[src/rtl/vliw_branch_pkg.sv]
// Shared types and constants for the VLIW execute-stage branch redirect logic.
package vliw_branch_pkg;

    typedef enum logic [2:0] {
        BEQ, BNE, BLT, BGE, BLTU, BGEU, J, JR
    } br_op_t;

    typedef enum logic [1:0] {
        IDLE, REDIRECT, SHADOW
    } brr_state_t;

    localparam int BUNDLE_BYTES = 16;
    localparam int INST_BYTES   = 4;

endpackage

[src/rtl/branch_cond_eval.sv]
// Combinational condition and target evaluation for one branch lane.
module branch_cond_eval
    import vliw_branch_pkg::*;
#(
    parameter int XLEN = 32
) (
    input  br_op_t            op,
    input  logic [XLEN-1:0]   slot_pc,
    input  logic [XLEN-1:0]   op_a,
    input  logic [XLEN-1:0]   op_b,
    input  logic [15:0]       imm,
    output logic              taken,
    output logic [XLEN-1:0]   target
);

    logic [XLEN-1:0] offset;
    logic [XLEN-1:0] rel_target;

    // Immediate is a signed word offset, so scale by four after sign extension.
    assign offset     = {{(XLEN-18){imm[15]}}, imm, 2'b00};
    assign rel_target = slot_pc + XLEN'(INST_BYTES) + offset;

    always_comb begin
        taken  = 1'b0;
        target = rel_target;
        case (op)
            BEQ:  taken = (op_a == op_b);
            BNE:  taken = (op_a != op_b);
            BLT:  taken = ($signed(op_a) <  $signed(op_b));
            BGE:  taken = ($signed(op_a) >= $signed(op_b));
            BLTU: taken = (op_a <  op_b);
            BGEU: taken = (op_a >= op_b);
            J:    taken = 1'b1;
            JR: begin
                taken  = 1'b1;
                target = {op_a[XLEN-1:2], 2'b00};
            end
            default: taken = 1'b0;
        endcase
    end

endmodule

[src/rtl/branch_redirect_unit.sv]
// Oldest-taken-branch select, redirect pulse and squash window for one VLIW bundle.
// Optional BRANCH_STATS_EN adds saturating resolved/taken counters.
module branch_redirect_unit
    import vliw_branch_pkg::*;
#(
    parameter int NUM_LANES     = 4,
    parameter int XLEN          = 32,
    parameter int SQUASH_CYCLES = 2
) (
    input  logic                            clk,
    input  logic                            rst,
    input  logic                            stall,
    input  logic [XLEN-1:0]                 bundle_pc,
    input  logic [NUM_LANES-1:0]            br_valid,
    input  br_op_t [NUM_LANES-1:0]          br_op,
    input  logic [NUM_LANES-1:0][XLEN-1:0]  br_op_a,
    input  logic [NUM_LANES-1:0][XLEN-1:0]  br_op_b,
    input  logic [NUM_LANES-1:0][15:0]      br_imm,
    output logic                            branch_taken,
    output logic [XLEN-1:0]                 new_pc,
    output logic                            br_misalign,
`ifdef BRANCH_STATS_EN
    output logic [31:0]                     stat_resolved,
    output logic [31:0]                     stat_taken,
`endif
    output brr_state_t                      fsm_state
);

    localparam int CW = (SQUASH_CYCLES > 1) ? $clog2(SQUASH_CYCLES) : 1;
    localparam logic [XLEN-1:0] ALIGN_MASK = XLEN'(BUNDLE_BYTES - 1);

    logic [NUM_LANES-1:0] lane_taken;
    logic [XLEN-1:0]      lane_target [NUM_LANES];
    logic                 win;
    logic [XLEN-1:0]      win_target;
    logic [CW-1:0]        count;

    for (genvar l = 0; l < NUM_LANES; l++) begin : g_lane
        branch_cond_eval #(.XLEN(XLEN)) u_eval (
            .op      (br_op[l]),
            .slot_pc (bundle_pc + XLEN'(l * INST_BYTES)),
            .op_a    (br_op_a[l]),
            .op_b    (br_op_b[l]),
            .imm     (br_imm[l]),
            .taken   (lane_taken[l]),
            .target  (lane_target[l])
        );
    end

    // Scan from the top lane down so the lowest qualifying lane is written last.
    always_comb begin
        win        = 1'b0;
        win_target = '0;
        for (int i = NUM_LANES - 1; i >= 0; i--) begin
            if (br_valid[i] && lane_taken[i]) begin
                win        = 1'b1;
                win_target = lane_target[i];
            end
        end
    end

    always_ff @(posedge clk or negedge rst) begin
        if (!rst) begin
            fsm_state    <= IDLE;
            branch_taken <= 1'b0;
            new_pc       <= '0;
            br_misalign  <= 1'b0;
            count        <= '0;
        end else begin
            case (fsm_state)
                IDLE: begin
                    if (!stall && win) begin
                        fsm_state    <= REDIRECT;
                        branch_taken <= 1'b1;
                        new_pc       <= win_target & ~ALIGN_MASK;
                        br_misalign  <= |(win_target & ALIGN_MASK);
                    end
                end
                REDIRECT: begin
                    // The PC gives redirects priority, so stall never stretches the pulse.
                    branch_taken <= 1'b0;
                    new_pc       <= '0;
                    br_misalign  <= 1'b0;
                    count        <= CW'(SQUASH_CYCLES - 1);
                    fsm_state    <= (SQUASH_CYCLES == 1) ? IDLE : SHADOW;
                end
                SHADOW: begin
                    if (!stall) begin
                        count <= count - CW'(1);
                        if (count <= CW'(1)) begin
                            fsm_state <= IDLE;
                        end
                    end
                end
                default: fsm_state <= IDLE;
            endcase
        end
    end

`ifdef BRANCH_STATS_EN
    always_ff @(posedge clk or negedge rst) begin
        if (!rst) begin
            stat_resolved <= '0;
            stat_taken    <= '0;
        end else if (fsm_state == IDLE && !stall) begin
            if (|br_valid && stat_resolved != 32'hFFFF_FFFF) begin
                stat_resolved <= stat_resolved + 32'd1;
            end
            if (win && stat_taken != 32'hFFFF_FFFF) begin
                stat_taken <= stat_taken + 32'd1;
            end
        end
    end
`endif

endmodule

[config.mk]
export PLATFORM = asap7
export DESIGN_NAME = branch_redirect_unit
export DESIGN_NICKNAME = d
export VERILOG_FILES = /design/src/rtl/vliw_branch_pkg.sv /design/src/rtl/branch_cond_eval.sv /design/src/rtl/branch_redirect_unit.sv
export SDC_FILE = /design/constraint.sdc
export NUM_CORES = 1
export LEC_CHECK = 0
export BUFFER_PORTS_ARGS = -buffer_cell BUFx2_ASAP7_75t_R
export CORE_MARGIN = 0.75
export CORE_UTILIZATION = 45
export CORNER = BC
export CTS_CLUSTER_DIAMETER = 50
export DETAILED_ROUTE_END_ITERATION = 8
export PLACE_DENSITY = 0.69
export SYNTH_ARGS = -nofsm -noshare
export SYNTH_HDL_FRONTEND = slang
export SYNTH_HIERARCHICAL = 1
export SYNTH_MINIMUM_KEEP_SIZE = 0
export SYNTH_SLANG_ARGS = --single-unit
[constraint.sdc]
# times in ps, capacitances in fF
create_clock -name clk -period 527 [get_ports clk]
set_input_delay 131.75 -clock clk [delete_from_list [all_inputs] [get_ports clk]]
set_output_delay 131.75 -clock clk [all_outputs]
set_load 10 [all_outputs]
# == Yosys cells after proc, flatten, opt, wreduce, memory -nomap -nowiden ==
# Cells that the tools add are included.
# classes
n_eq_ne,40
order_cmp,16
addsub,10
reduce_logical,19
mux,25
# op_table
op,count
2-to-1 mux 32 bit,9
greater-or-equal comparator 32 bit,8
< comparator 32 bit,8
adder 32 x 3 -> 32 bit (second input constant),4
adder 32 bit,4
equality test 32 bit,4
!= test 32 bit,4
adder 32 x 4 -> 32 bit (second input constant),2
case mux 32 bit (2 select lines),1
equality test 3 bit (second input constant),16
case mux 1 bit (7 select lines),4
equality test 3 x 2 -> 1 bit (second input constant),8
equality test 3 x 1 -> 1 bit (second input constant),4
logical NOT 3 bit,4
OR reduction 2 bit,4
2-to-1 mux 1 bit,6
case mux 2 bit (3 select lines),1
logical AND 1 bit,5
2-to-1 mux 2 bit,2
!= test 2 bit (second input constant),2
case mux 1 bit (2 select lines),2
AND reduction 2 bit,2
OR reduction 4 bit,1
equality test 2 x 1 -> 1 bit (second input constant),1
4 further kinds,4
# totals
inputBits,371
regBits,36

# == Longest topological paths before layout ==
# Gate-level depths: netlist of run 1.
# logic_depth
ltp_word,11
depth_mapped,20

# == Modules after synthesis ==
# Netlist of run 1, hierarchy kept.
# by_module_without_submodules
module,cells_each,area_per_inst_um2,n_inst
branch_cond_eval,598,64.167,4
branch_redirect_unit,456,59.909,1

# == Worst setup path after synthesis of run 1 ==
# Ideal clock, no wire load.
# synth_path
path_type,input to register
from,input bundle_pc[9]
to,register new_pc[31]
required_time_ps,511.4
t_arrival_ps,521.1
slack_ps,-9.7
path_stages,20
path_cell_list,BUFx4f AND4x1 AND3x1 AND2x2 BUFx4f NAND2x1 XNOR2x2 BUFx3 XNOR2x2 AND3x1 OR3x1 AND4x1 OA211x2 AOI221x1 OA31x2 XNOR2x2 OA21x2 AO221x1 AOI22x1 OAI22x1
# synth_rtl
element,line_no,source
from (decl),branch_redirect_unit.sv:13,"input logic [XLEN-1:0] bundle_pc,"
to (signal assigned),branch_redirect_unit.sv:75,new_pc <= win_target & ~ALIGN_MASK;
to (decl),branch_redirect_unit.sv:20,"output logic [XLEN-1:0] new_pc,"

==> summary.md, run 1 <==
| Metric | Value |
|---|---|
| Nets@finish | 3684 |
| CTS buffer count | 5 |
| Yosys cell types | 52 |
| WP data arrival | 527 ps |
| Seq cells post-synth | 32 |
| Drt via density | 8.05 |
| Status | complete, no violations |
| DRT Wirelength | 9.57 mm |
| Worst Setup SP | bundle_pc[9] |
| DR vias | 28610 |
| Crit-path max FO | 5 |
| Finish-stage setup viols | 0 |
| Critical Path Sink | new_pc[23]$_DFFE_PN0P_ |
| Sequential area share after synthesis | 0.0383 |
| Cell family with most CP delay | simple AND/OR/NAND/NOR gates |
| Post-CTS sizing | 0 |
| Worst setup path class | input pin to flop |
| Skew final | 1.89 ps |
| Req. time, crit path | 549 ps |
| Worst reg-to-reg setup slack | 313 ps |
| Slowest cell on the critical path | XOR2x2 |
| Max-cap violations | 0 |
| Most frequent cells in the layout | BUFx2, XNOR2x2, AND2x2 |
| CTS tree | done |
| WL/cell | 2.69 um |
| RSZ-0062 raised after global routing | no |
| Area grow syn2layout | 13.4% |
| Power per standard cell area | 4970 nW/um2 |
| Vias in the first global route | 25074 |
| Main synth FF type | DFFASRHQNx1 |
| Port bufs | 402 |
| Largest net degree at the start of global routing | 35 |
| Worst path cell trace | BUFx2, BUFx3, AND4x1, AND3x1, AND2x2, XOR2x2, XNOR2x2, NOR3x1, OR3x1, AND4x1, OA211x2, AOI221x1, XNOR2x2, NAND2x1, OA21x2, AO221x1, AOI22x1, OAI22x1 |
| Slack of the critical path | 21.3 ps |
| Synthesis Warnings | 36 |
| IO Count | 407 |
| Overall Global Routing Usage | 0.140 |
| Crit path buf inv count | 2 |
| Max-slew headroom | 0.368 |
| CTS sink count | 32 |
| Die Y | 28.0 um |
| Worst slew pin tran | 202 ps |
| Reg2reg start | fsm_state[0]$_DFFE_PN0P_ |
| Fmax | 1.98 GHz |
| GRT overflow | 0 |
| CP Depth | 18 |
| Min-delay worst type | flop to flop |
| Period Utilization, post-route | 0.960 |
| Worst skew pair latency | 37 ps |
| Total core area | 702 um2 |
| Layout cell share with drive strength beyond 1 | 0.532 |
| Mean Syn Cell Area | 0.111 um2 |
| Setup crit end kind | flop |
| Die span in x | 28.0 um |
| Post-DP HPWL | 8.30 mm |
| Cts hold-fix bufs | 0 |
| Starting Density | 0.451 |
| Setup TNS | 0 ps |
| Setup Buffers After CTS | 0 |
| Clk pin slew, worst setup/hold paths | 12 ps |
| Post-synth ARST share | 1.00 |
| Commonest non-fill, non-tap cell in the layout | BUFx2 |
| Die area | 785 um2 |
| Drt first-iter violations | 636 |
| Static Leak | 0.253 uW |
| Dpl ws | -10.6 ps |
| Final Hold Vio Count | 0 |
| Initial DRT Pass Iterations | 4 |
| CP startpoint kind | input pin |
| Max incr delay on CP | 34 ps |
| Post-Route Utilization | 0.512 |
| Mapped Cells | 2848 |
| RePlAce Congestion | 0.621 |
| First-pass GRT wire length | 14.0 mm |
| Bufs on Longest Clock Path | 2 |
| Drt drc | 0 |
| Antenna cell count | 0 |
| Post-route ant nets | 0 |
| Layout fillers | 4166 |
| Minimum clock period | 506 ps |
| Reg2Reg Depth | 5 |
| Mapped Area | 317 um2 |
| H-tree levels | 2 |
| Cell row count | 98 |
| Maximum VDD drop | 6.87 mV |
| R2R Path End | new_pc[16]$_DFFE_PN0P_ |
| Clock root buffer master | BUFx8 |
| Slew Viols, Final | 0 |
==> worst min-delay path by stage <==
stage | startpoint | endpoint | cells after the start
global placement | new_pc[12]$_DFFE_PN0P_ | new_pc[12]$_DFFE_PN0P_ | 1
detailed placement | new_pc[12]$_DFFE_PN0P_ | new_pc[12]$_DFFE_PN0P_ | 1
CTS | new_pc[12]$_DFFE_PN0P_ | new_pc[12]$_DFFE_PN0P_ | 1
finish | new_pc[12]$_DFFE_PN0P_ | new_pc[12]$_DFFE_PN0P_ | 1
global route | new_pc[12]$_DFFE_PN0P_ | new_pc[12]$_DFFE_PN0P_ | 1
floorplan | new_pc[10]$_DFFE_PN0P_ | new_pc[10]$_DFFE_PN0P_ | 1
==> worst reg2reg max path, delay by kind of cell, from the launching register on <==
kind / cells / stage delay (ps)
flip-flops: 1 / 58
AO/OA/AOI/OAI: 3 / 99
buffers and inverters: 2 / 43
==> cells in the mapped netlist (all sizes together) (5+ instances only) <==
cell type | instances | area share
AO211 | 16 | 0.012
OA31 | 8 | 0.0055
AO32 | 44 | 0.016
BUF | 139 | 0.035
OAI22 | 44 | 0.020
AND4 | 43 | 0.014
AO221 | 54 | 0.025
OAI21 | 36 | 0.013
NOR2 | 110 | 0.030
AND3 | 148 | 0.041
AOI22 | 32 | 0.015
AOI21 | 27 | 0.0099
XOR2 | 138 | 0.070
AO21 | 231 | 0.064
AO22 | 32 | 0.013
OA211 | 81 | 0.030
AND5 | 23 | 0.011
NAND2 | 200 | 0.055
NAND3 | 5 | 0.0025
OR2 | 88 | 0.024
INV | 263 | 0.037
XNOR2 | 336 | 0.17
OR3 | 73 | 0.020
MAJ | 92 | 0.038
NOR3 | 8 | 0.0041
AO31 | 16 | 0.012
AND2 | 262 | 0.072
AOI221 | 12 | 0.0077
OA22 | 13 | 0.0060
OA21 | 152 | 0.049
OR4 | 47 | 0.015
DFFASRHQN | 32 | 0.038
AOI211 | 12 | 0.0066
OR5 | 9 | 0.0033
==> area by class of cell <==
class	count	area (um2)	area share
multi-input cells	2412	282	0.785
flip-flops and latches	32	12.1	0.0338
well taps	246	7.17	0.0200
repair buffers	559	43.6	0.121
tie cells	36	1.57	0.00438
inverters	263	11.7	0.0326
clock buffers	8	1.20	0.00333
==> power by group <==
part           internal, uW  switching [uW]  total (uW)
registers               139            34.4         173
clock network          56.2            36.9        93.1
logic                   731             787        1520
==> per-stage QoR <==
stage | cell area [um2] | hold WS (ps) | total power, uW | instances
after CTS | 359 | 38.7 | 1770 | 3556
after floorplan | 318 | 37.3 | 1370 | 2882
final | 359 | 38.6 | 1780 | 3556
after detailed placement | 358 | 38.4 | 1680 | 3548
after global placement | 358 | 38.3 | 1680 | 3548
after global routing | 359 | 39.8 | 1830 | 3556
==> layer usage <==
metal	share of wire	vias up	track usage	routed length, um
M1	-	10913	-	-
M2	0.37	15409	0.333	3520
M3	0.47	1991	0.280	4480
M4	0.13	295	0.0392	1230
M5	0.034	2	0.0264	328
M6	0	0	0	0
M7	0	-	0	0
==> cell families (layout without fill, tap and decap cells) <==
group	count (synthesis)	count (layout)	synth area share
buffers and inverters	402	830	0.0718
other	2	36	0.000276
DFF	32	32	0.0383
AOI/OAI and AO/OA	826	826	0.314
xor gates and xnor gates	474	474	0.242
and+or+nand+nor	1016	1016	0.293
adders and majority gates	96	96	0.0407
==> sequential cells by signal (all words and copies together) (netlist names) <==
name,flops
branch_taken,1
fsm_state,2
br_misalign,1
new_pc,28
No activity file was read; power rests on OpenSTA's default activity.
==> inputs of run 2 (changes only) <==
CORE_ASPECT_RATIO = 0.7   (was unset)
==> run 2 against run 1 <==
Design area hardly changed. Combinational power hardly changed. Critical path depth stayed put. First-iteration DRC count is 10% higher. Sequential power hardly changed. Worst hold slack better by 0.58 ps. Clock power is 0.8% lower. Non-clock buffer count is 10 higher. Core utilization is 0.67 points higher. Register-to-register slack worse by 4 ps. Largest power group unchanged. Routed wire length is 3.1% higher.
==> summary.md, run 2 (synthesized netlist as in run 1, its figures left out) <==
| Metric | Value |
|---|---|
| Port bufs | 402 (unchanged) |
| Commonest non-fill, non-tap cell in the layout | BUFx2 (unchanged) |
| Power per standard cell area | 5000 nW/um2 (was 4970 nW/um2) |
| Worst skew pair latency | 36 ps (was 37 ps) |
| Nets@finish | 3694 (was 3684) |
| Cell Count Post-Placement | 3515 (was 3548) |
| Top reg by flops | new_pc (unchanged) |
| Worst setup path class | input pin to flop (unchanged) |
| DRT Wirelength | 9.86 mm (was 9.57 mm) |
| Req. time, crit path | 549 ps (about the same) |
| Die area | 787 um2 (was 785 um2) |
| WL/cell | 2.80 um (was 2.69 um) |
| Clock root buffer master | BUFx8 (unchanged) |
| Post-route ant nets | 0 (unchanged) |
| Slack of the critical path | 29.0 ps (was 21.3 ps) |
| Worst reg-to-reg setup slack | 310 ps (was 313 ps) |
| R2R Path End | new_pc[21]$_DFFE_PN0P_ (was new_pc[16]$_DFFE_PN0P_) |
| Cell row count | 81 (was 98) |
| Largest net degree at the start of global routing | 33 (was 35) |
| Maximum VDD drop | 4.02 mV (was 6.87 mV) |
| Layout cell share with drive strength beyond 1 | 0.534 (was 0.532) |
| CTS buffer count | 5 (unchanged) |
| Crit path buf inv count | 1 (was 2) |
| Clock share of power | 0.051 (was 0.052) |
| CTS tree | done (unchanged) |
| NetSw | 868 uW (was 859 uW) |
| Area grow syn2layout | 13.4% (about the same) |
| Starting Density | 0.457 (was 0.451) |
| IO Count | 407 (unchanged) |
| Switching share of total power | 0.483 (was 0.481) |
| Die Y | 23.7 um (was 28.0 um) |
| Drt drc | 0 (unchanged) |
| Largest registers | new_pc (28), fsm_state (2) (unchanged) |
| Post-Route Utilization | 0.519 (was 0.512) |
| Post-Layout Cell Count | 3523 (was 3556) |
| Bufs on Longest Clock Path | 2 (unchanged) |
| Static Leak | 0.254 uW (was 0.253 uW) |
| CTS sink count | 32 (unchanged) |
| Setup Buffers After CTS | 0 (unchanged) |
| Total core area | 692 um2 (was 702 um2) |
| Period Utilization, post-route | 0.945 (was 0.960) |
| Die span in x | 33.2 um (was 28.0 um) |
| Sequential power share | 0.097 (about the same) |
| Worst min-delay path endpoint | new_pc[5]$_DFFE_PN0P_ (was new_pc[12]$_DFFE_PN0P_) |
| Reg2Reg Depth | 5 (unchanged) |
| Overall Global Routing Usage | 0.143 (was 0.140) |
| Hold depth | 1 (unchanged) |
| Status | complete, no violations (unchanged) |
| Cts hold-fix bufs | 0 (unchanged) |
| Worst slew pin tran | 182 ps (was 202 ps) |
| Max incr delay on CP | 34 ps (about the same) |
| Max-cap violations | 0 (unchanged) |
| Internal | 927 uW (was 926 uW) |
| Reg2reg start | fsm_state[0]$_DFFE_PN0P_ (unchanged) |
| Drt first-iter violations | 701 (was 636) |
| RSZ-0062 raised after global routing | no (unchanged) |
| WP data arrival | 520 ps (was 527 ps) |
| DR vias | 29207 (was 28610) |
| Post-CTS sizing | 0 (unchanged) |
| Clk pin slew, worst setup/hold paths | 12 ps (about the same) |
| Max-slew headroom | 0.432 (was 0.368) |
| Cell family with most CP delay | simple AND/OR/NAND/NOR gates (unchanged) |
| Final Hold Vio Count | 0 (unchanged) |
| H-tree levels | 2 (unchanged) |
| GRT overflow | 0 (unchanged) |
| Crit-path max FO | 7 (was 5) |
| First-pass GRT wire length | 14.2 mm (was 14.0 mm) |
| Slowest cell on the critical path | XOR2x2 (unchanged) |
| Largest register FFs | 28 (unchanged) |
| Dpl ws | -5.58 ps (was -10.6 ps) |
| Min-Delay Startpoint | new_pc[5]$_DFFE_PN0P_ (was new_pc[12]$_DFFE_PN0P_) |
| Drt via density | 8.29 (was 8.05) |
| Tot Pwr | 1800 uW (was 1780 uW) |
| Setup crit end kind | flop (unchanged) |
| CP startpoint kind | input pin (unchanged) |
| Slew Viols, Final | 0 (unchanged) |
| Minimum clock period | 498 ps (was 506 ps) |
| Worst path cell trace | BUFx2, AND4x1, AND3x2, AND2x2, AND3x1, XOR2x2, XNOR2x2, AND3x1, OR3x1, AND4x1, OA211x2, AOI221x1, OA31x2, XNOR2x2, OA21x2, OA21x2, AOI22x1, OAI22x1 (was BUFx2, BUFx3, AND4x1, AND3x1, AND2x2, XOR2x2, XNOR2x2, NOR3x1, OR3x1, AND4x1, OA211x2, AOI221x1, XNOR2x2, NAND2x1, OA21x2, AO221x1, AOI22x1, OAI22x1) |
| Finish-stage setup viols | 0 (unchanged) |
| Initial DRT Pass Iterations | 7 (was 4) |
| Antenna cell count | 0 (unchanged) |
| Post-DP HPWL | 8.57 mm (was 8.30 mm) |
| Fmax | 2.01 GHz (was 1.98 GHz) |
| Min-delay worst type | flop to flop (unchanged) |
| Comb pwr share | 0.851 (about the same) |
| RePlAce Congestion | 0.668 (was 0.621) |
| Skew final | 1.58 ps (was 1.89 ps) |
| Vias in the first global route | 24906 (was 25074) |
| Most frequent cells in the layout | BUFx2, XNOR2x2, AND2x2 (unchanged) |
## run 2: cell count changes in the layout (fill, tap and decap cells not counted)
cell | previous run | this run
BUFx6f | 9 | 11
BUFx3 | 148 | 156
BUFx2 | 404 | 403
INVx4 | 4 | 5
## run 2: area by class of cell
type | count | area (um2)
Timing Repair Buffer | 569 | 44.6
Sequential cell | 32 | 12.1
Tap cell | 203 | 5.92
Fill cell | 3920 | 333
Tie cell | 36 | 1.57
Clock buffer | 7 | 1.12
Clock inverter | 1 | 0.0875
Inverter | 263 | 11.7
Multi-Input combinational cell | 2412 | 282
## run 2: stage by stage
| step | instance area, um2 | TNS [ps] | hold slack, ps |
|---|---|---|---|
| 3_5_place_dp | 358 | -15.3 | 38.4 |
| 2_1_floorplan | 318 | -2.38 | 37.3 |
| 4_1_cts | 359 | 0 | 38.8 |
| 3_3_place_gp | 358 | -4.05 | 38.4 |
| 6_report | 359 | 0 | 39.2 |
| 5_1_grt | 359 | 0 | 40.2 |
## run 2: how the worst max path moves through the flow
stage                             start                     end  slack (ps)  cells after the start
final                      bundle_pc[8]  new_pc[31]$_DFFE_PN0P_          29                     18
after global routing       bundle_pc[8]  new_pc[31]$_DFFE_PN0P_          20                     18
after CTS                  bundle_pc[8]  new_pc[31]$_DFFE_PN0P_          32                     18
after detailed placement   bundle_pc[8]  new_pc[31]$_DFFE_PN0P_          -6                     18
after global placement    bundle_pc[10]  new_pc[31]$_DFFE_PN0P_          -2                     18
after floorplan           bundle_pc[10]  new_pc[31]$_DFFE_PN0P_          -2                     20
## run 2: power by group through the flow
stage	Combinational, uW	Sequential [uW]	Clock, uW
2_1_floorplan	1200	168	0
3_3_place_gp	1510	175	0
3_5_place_dp	1520	175	0
4_1_cts	1520	173	92.1
5_1_grt	1570	176	95.3
6_report	1530	175	92.4
## run 2: metal layers
layer  share of wire  vias to the layer above  routed length (um)  track usage
M7                 0                        -                   0            0
M6            0.0010                        0                  10            0
M5             0.045                       14                 445       0.0363
M4              0.18                      343                1800       0.0649
M3              0.40                     2552                3950        0.241
M2              0.37                    15369                3650        0.362
M1                 -                    10929                   -            -
==> inputs of run 3 (changes only) <==
ABC_AREA = 1   (was unset)
CTS_CLUSTER_DIAMETER = unset   (was 50)
SETUP_SLACK_MARGIN = 10.0   (was unset)
==> run 3 against run 2 <==
Synthesized cell count rose by 21%. Critical path type unchanged. Critical endpoint is now new_pc[28]$_DFFE_PN0P_. Register-to-register slack improved by 36 ps. Clock power rose by 5.5%. Non-clock buffer count fell by 142. Setup slack improved by 19 ps. Critical path depth rose by 2. Synthesized area rose by 6.9%. Sequential share of layout area fell by 0.12 points. Die area rose by 6.5%.
==> summary.md, run 3 <==
| Metric | Value |
|---|---|
| Crit-path max FO | 6 (was 7) |
| Drt drc | 0 (unchanged) |
| Post-CTS sizing | 0 (unchanged) |
| Req. time, crit path | 550 ps (was 549 ps) |
| First-pass GRT wire length | 14.4 mm (was 14.2 mm) |
| Status | complete, no violations (unchanged) |
| Initial DRT Pass Iterations | 4 (was 7) |
| Yosys cell types | 46 (was 52) |
| Mapped Cells | 3444 (was 2848) |
| Mapped Area | 338 um2 (was 317 um2) |
| Setup crit end kind | flop (unchanged) |
| Layout fillers | 4360 (was 3920) |
| H-tree levels | 2 (unchanged) |
| Antenna cell count | 0 (unchanged) |
| Post-Layout Cell Count | 4044 (was 3523) |
| Post-route ant nets | 0 (unchanged) |
| WL/cell | 2.46 um (was 2.80 um) |
| CTS buffer count | 5 (unchanged) |
| Period Utilization, post-route | 0.909 (was 0.945) |
| Die area | 838 um2 (was 787 um2) |
| WP data arrival | 502 ps (was 520 ps) |
| Maximum VDD drop | 3.08 mV (was 4.02 mV) |
| Layout cell share with drive strength beyond 1 | 0.340 (was 0.534) |
| Clk pin slew, worst setup/hold paths | 12 ps (about the same) |
| CTS tree | done (unchanged) |
| Area share of the largest cell type after synthesis | 0.131 (was 0.152) |
| Minimum clock period | 479 ps (was 498 ps) |
| Cell Count Post-Placement | 4036 (was 3515) |
| Sequential area share after synthesis | 0.0358 (was 0.0383) |
| Reg2Reg Depth | 6 (was 5) |
| CP startpoint kind | input pin (unchanged) |
| Commonest cells in the synthesized netlist | INVx1, NAND2x1, NOR2x1, XOR2x2, AO21x1 (was XNOR2x2, AND2x2, INVx1, AO21x1, NAND2x1) |
| Largest registers | new_pc (28), fsm_state (2) (unchanged) |
| Reg2reg start | fsm_state[0]$_DFFE_PN0P_ (unchanged) |
| Largest cells by area after synthesis | NAND2x1, XOR2x2, NOR2x1, INVx1, AOI21x1 (was XNOR2x2, AND2x2, XOR2x2, AO21x1, NAND2x1) |
| Worst slew pin tran | 123 ps (was 182 ps) |
| Max-slew headroom | 0.616 (was 0.432) |
| Setup Buffers After CTS | 0 (unchanged) |
| Post-synth top area cell | NAND2x1 (was XNOR2x2) |
| Most frequent cells in the layout | INVx1, NAND2x1, BUFx2 (was BUFx2, XNOR2x2, AND2x2) |
| Die span in x | 34.3 um (was 33.2 um) |
| Worst min-delay path endpoint | branch_taken$_DFFE_PN0P_ (was new_pc[5]$_DFFE_PN0P_) |
| Fmax | 2.09 GHz (was 2.01 GHz) |
| Count leader, synth | INVx1 (was XNOR2x2) |
| Static Leak | 0.251 uW (was 0.254 uW) |
| Area of the multi-input gates | 289 um2 (was 282 um2) |
| M3 wire length | 4.01 mm (was 3.95 mm) |
| Power per standard cell area | 5270 nW/um2 (was 5000 nW/um2) |
| DRT Wirelength | 9.96 mm (was 9.86 mm) |
| Hold depth | 2 (was 1) |
| WL M4 | 1.57 mm (was 1.80 mm) |
| Cts hold-fix bufs | 0 (unchanged) |
| CTS sink count | 32 (unchanged) |
| Die Y | 24.4 um (was 23.7 um) |
| Nets@finish | 4207 (was 3694) |
| IO Count | 407 (unchanged) |
| Drt first-iter violations | 407 (was 701) |
| Min-delay worst type | flop to flop (unchanged) |
| Post-synth ARST share | 1.00 (unchanged) |
| Worst reg-to-reg setup slack | 346 ps (was 310 ps) |
| Setup TNS | 0 ps (unchanged) |
| Worst setup path class | input pin to flop (unchanged) |
| Final Hold Vio Count | 0 (unchanged) |
| Cell row count | 84 (was 81) |
| Largest register FFs | 28 (unchanged) |
| DR vias | 29058 (was 29207) |
| Starting Density | 0.456 (was 0.457) |
| Top reg by flops | new_pc (unchanged) |
| Overall Global Routing Usage | 0.139 (was 0.143) |
| Clock root buffer master | BUFx8 (unchanged) |
| Seq cells post-synth | 32 (unchanged) |
| Max-cap violations | 0 (unchanged) |
| Synthesis Warnings | 36 (unchanged) |
| GRT overflow | 0 (unchanged) |
| Main synth FF type | DFFASRHQNx1 (unchanged) |
| Port bufs | 402 (unchanged) |
| Worst skew pair latency | 37 ps (was 36 ps) |
| Skew final | 1.92 ps (was 1.58 ps) |
| Bufs on Longest Clock Path | 2 (unchanged) |
| Mean Syn Cell Area | 0.0983 um2 (was 0.111 um2) |
| Drt via density | 7.19 (was 8.29) |
| RePlAce Congestion | 0.661 (was 0.668) |
| FF+latch area | 12.1 um2 (unchanged) |
| Largest net degree at the start of global routing | 33 (unchanged) |
| Commonest non-fill, non-tap cell in the layout | INVx1 (was BUFx2) |
| Slew Viols, Final | 0 (unchanged) |
| Finish-stage setup viols | 0 (unchanged) |
| Area grow syn2layout | 9.84% (was 13.4%) |
| RSZ-0062 raised after global routing | no (unchanged) |
| Min-Delay Startpoint | branch_taken$_DFFE_PN0P_ (was new_pc[5]$_DFFE_PN0P_) |
| R2R Path End | new_pc[25]$_DFFE_PN0P_ (was new_pc[21]$_DFFE_PN0P_) |
| M2 wire length | 4.05 mm (was 3.65 mm) |
| Vias in the first global route | 25413 (was 24906) |
| Total core area | 742 um2 (was 692 um2) |
| Post-DP HPWL | 9.15 mm (was 8.57 mm) |
-- run 3: worst max-delay path by stage --
stage / start / end / depth (start not counted)
after floorplan: bundle_pc[6] / new_pc[28]$_DFFE_PN0P_ / 21
after CTS: bundle_pc[5] / new_pc[28]$_DFFE_PN0P_ / 21
after global routing: bundle_pc[5] / new_pc[28]$_DFFE_PN0P_ / 21
after detailed placement: bundle_pc[5] / new_pc[28]$_DFFE_PN0P_ / 21
after global placement: bundle_pc[5] / new_pc[28]$_DFFE_PN0P_ / 21
final: bundle_pc[4] / new_pc[28]$_DFFE_PN0P_ / 20
-- run 3: power breakdown --
part | internal (uW) | leakage, uW | switching, uW
Sequential | 140 | 0.00355 | 12.5
Combinational | 691 | 0.246 | 1020
Clock | 57.7 | 0.00110 | 39.8
Total | 889 | 0.251 | 1070
-- run 3: layout make-up --
type	count	area share
Inverter	676	0.0815
Multi-Input combinational cell	2654	0.776
Sequential cell	32	0.0326
Clock buffer	6	0.00298
Tie cell	36	0.00424
Tap cell	211	0.0166
Clock inverter	2	0.000431
Timing Repair Buffer	427	0.0854
-- run 3: kinds of logic after synthesis --
kind of cell | synth area share
compound gates | 0.256
xor+xnor | 0.187
fa+ha+maj | 0.0148
buf+inv | 0.111
flops | 0.0358
other cells | 0.000258
simple gates | 0.395
-- run 3: through the flow --
stage                      util  setup slack, ps  hold WS (ps)  area [um2]  power [uW]
after global routing      0.501             36.0          50.3         372        2020
after CTS                 0.501             53.1          47.2         372        1950
final                     0.501             47.8          46.8         372        1960
after floorplan               -             61.2          47.2         340        1550
after global placement    0.499             15.8          46.6         370        1850
after detailed placement  0.499             14.5          46.8         370        1860
-- run 3: critical path: stages --
cell	delay, ps
BUFx2	21
NAND2x2	26
NOR2x1	19
INVx1	17
NOR2x2	14
NAND2x1	16
XOR2x1	29
XOR2x2	35
XOR2x2	27
NAND2x1	19
NOR2x1	18
AOI21x1	17
OAI22x1	13
NOR2x1	11
OAI21x1	11
XOR2x1	20
OAI21x1	10
AO21x1	18
AOI21x1	8
OAI21x1	11
-- run 3: routing by layer --
layer | vias to the layer above | share of wire | track usage
M1 | 11453 | - | -
M6 | 0 | 0 | 0
M3 | 2058 | 0.40 | 0.239
M5 | 0 | 0.033 | 0.0262
M2 | 15269 | 0.41 | 0.356
M4 | 278 | 0.16 | 0.0603
M7 | - | 0 | 0
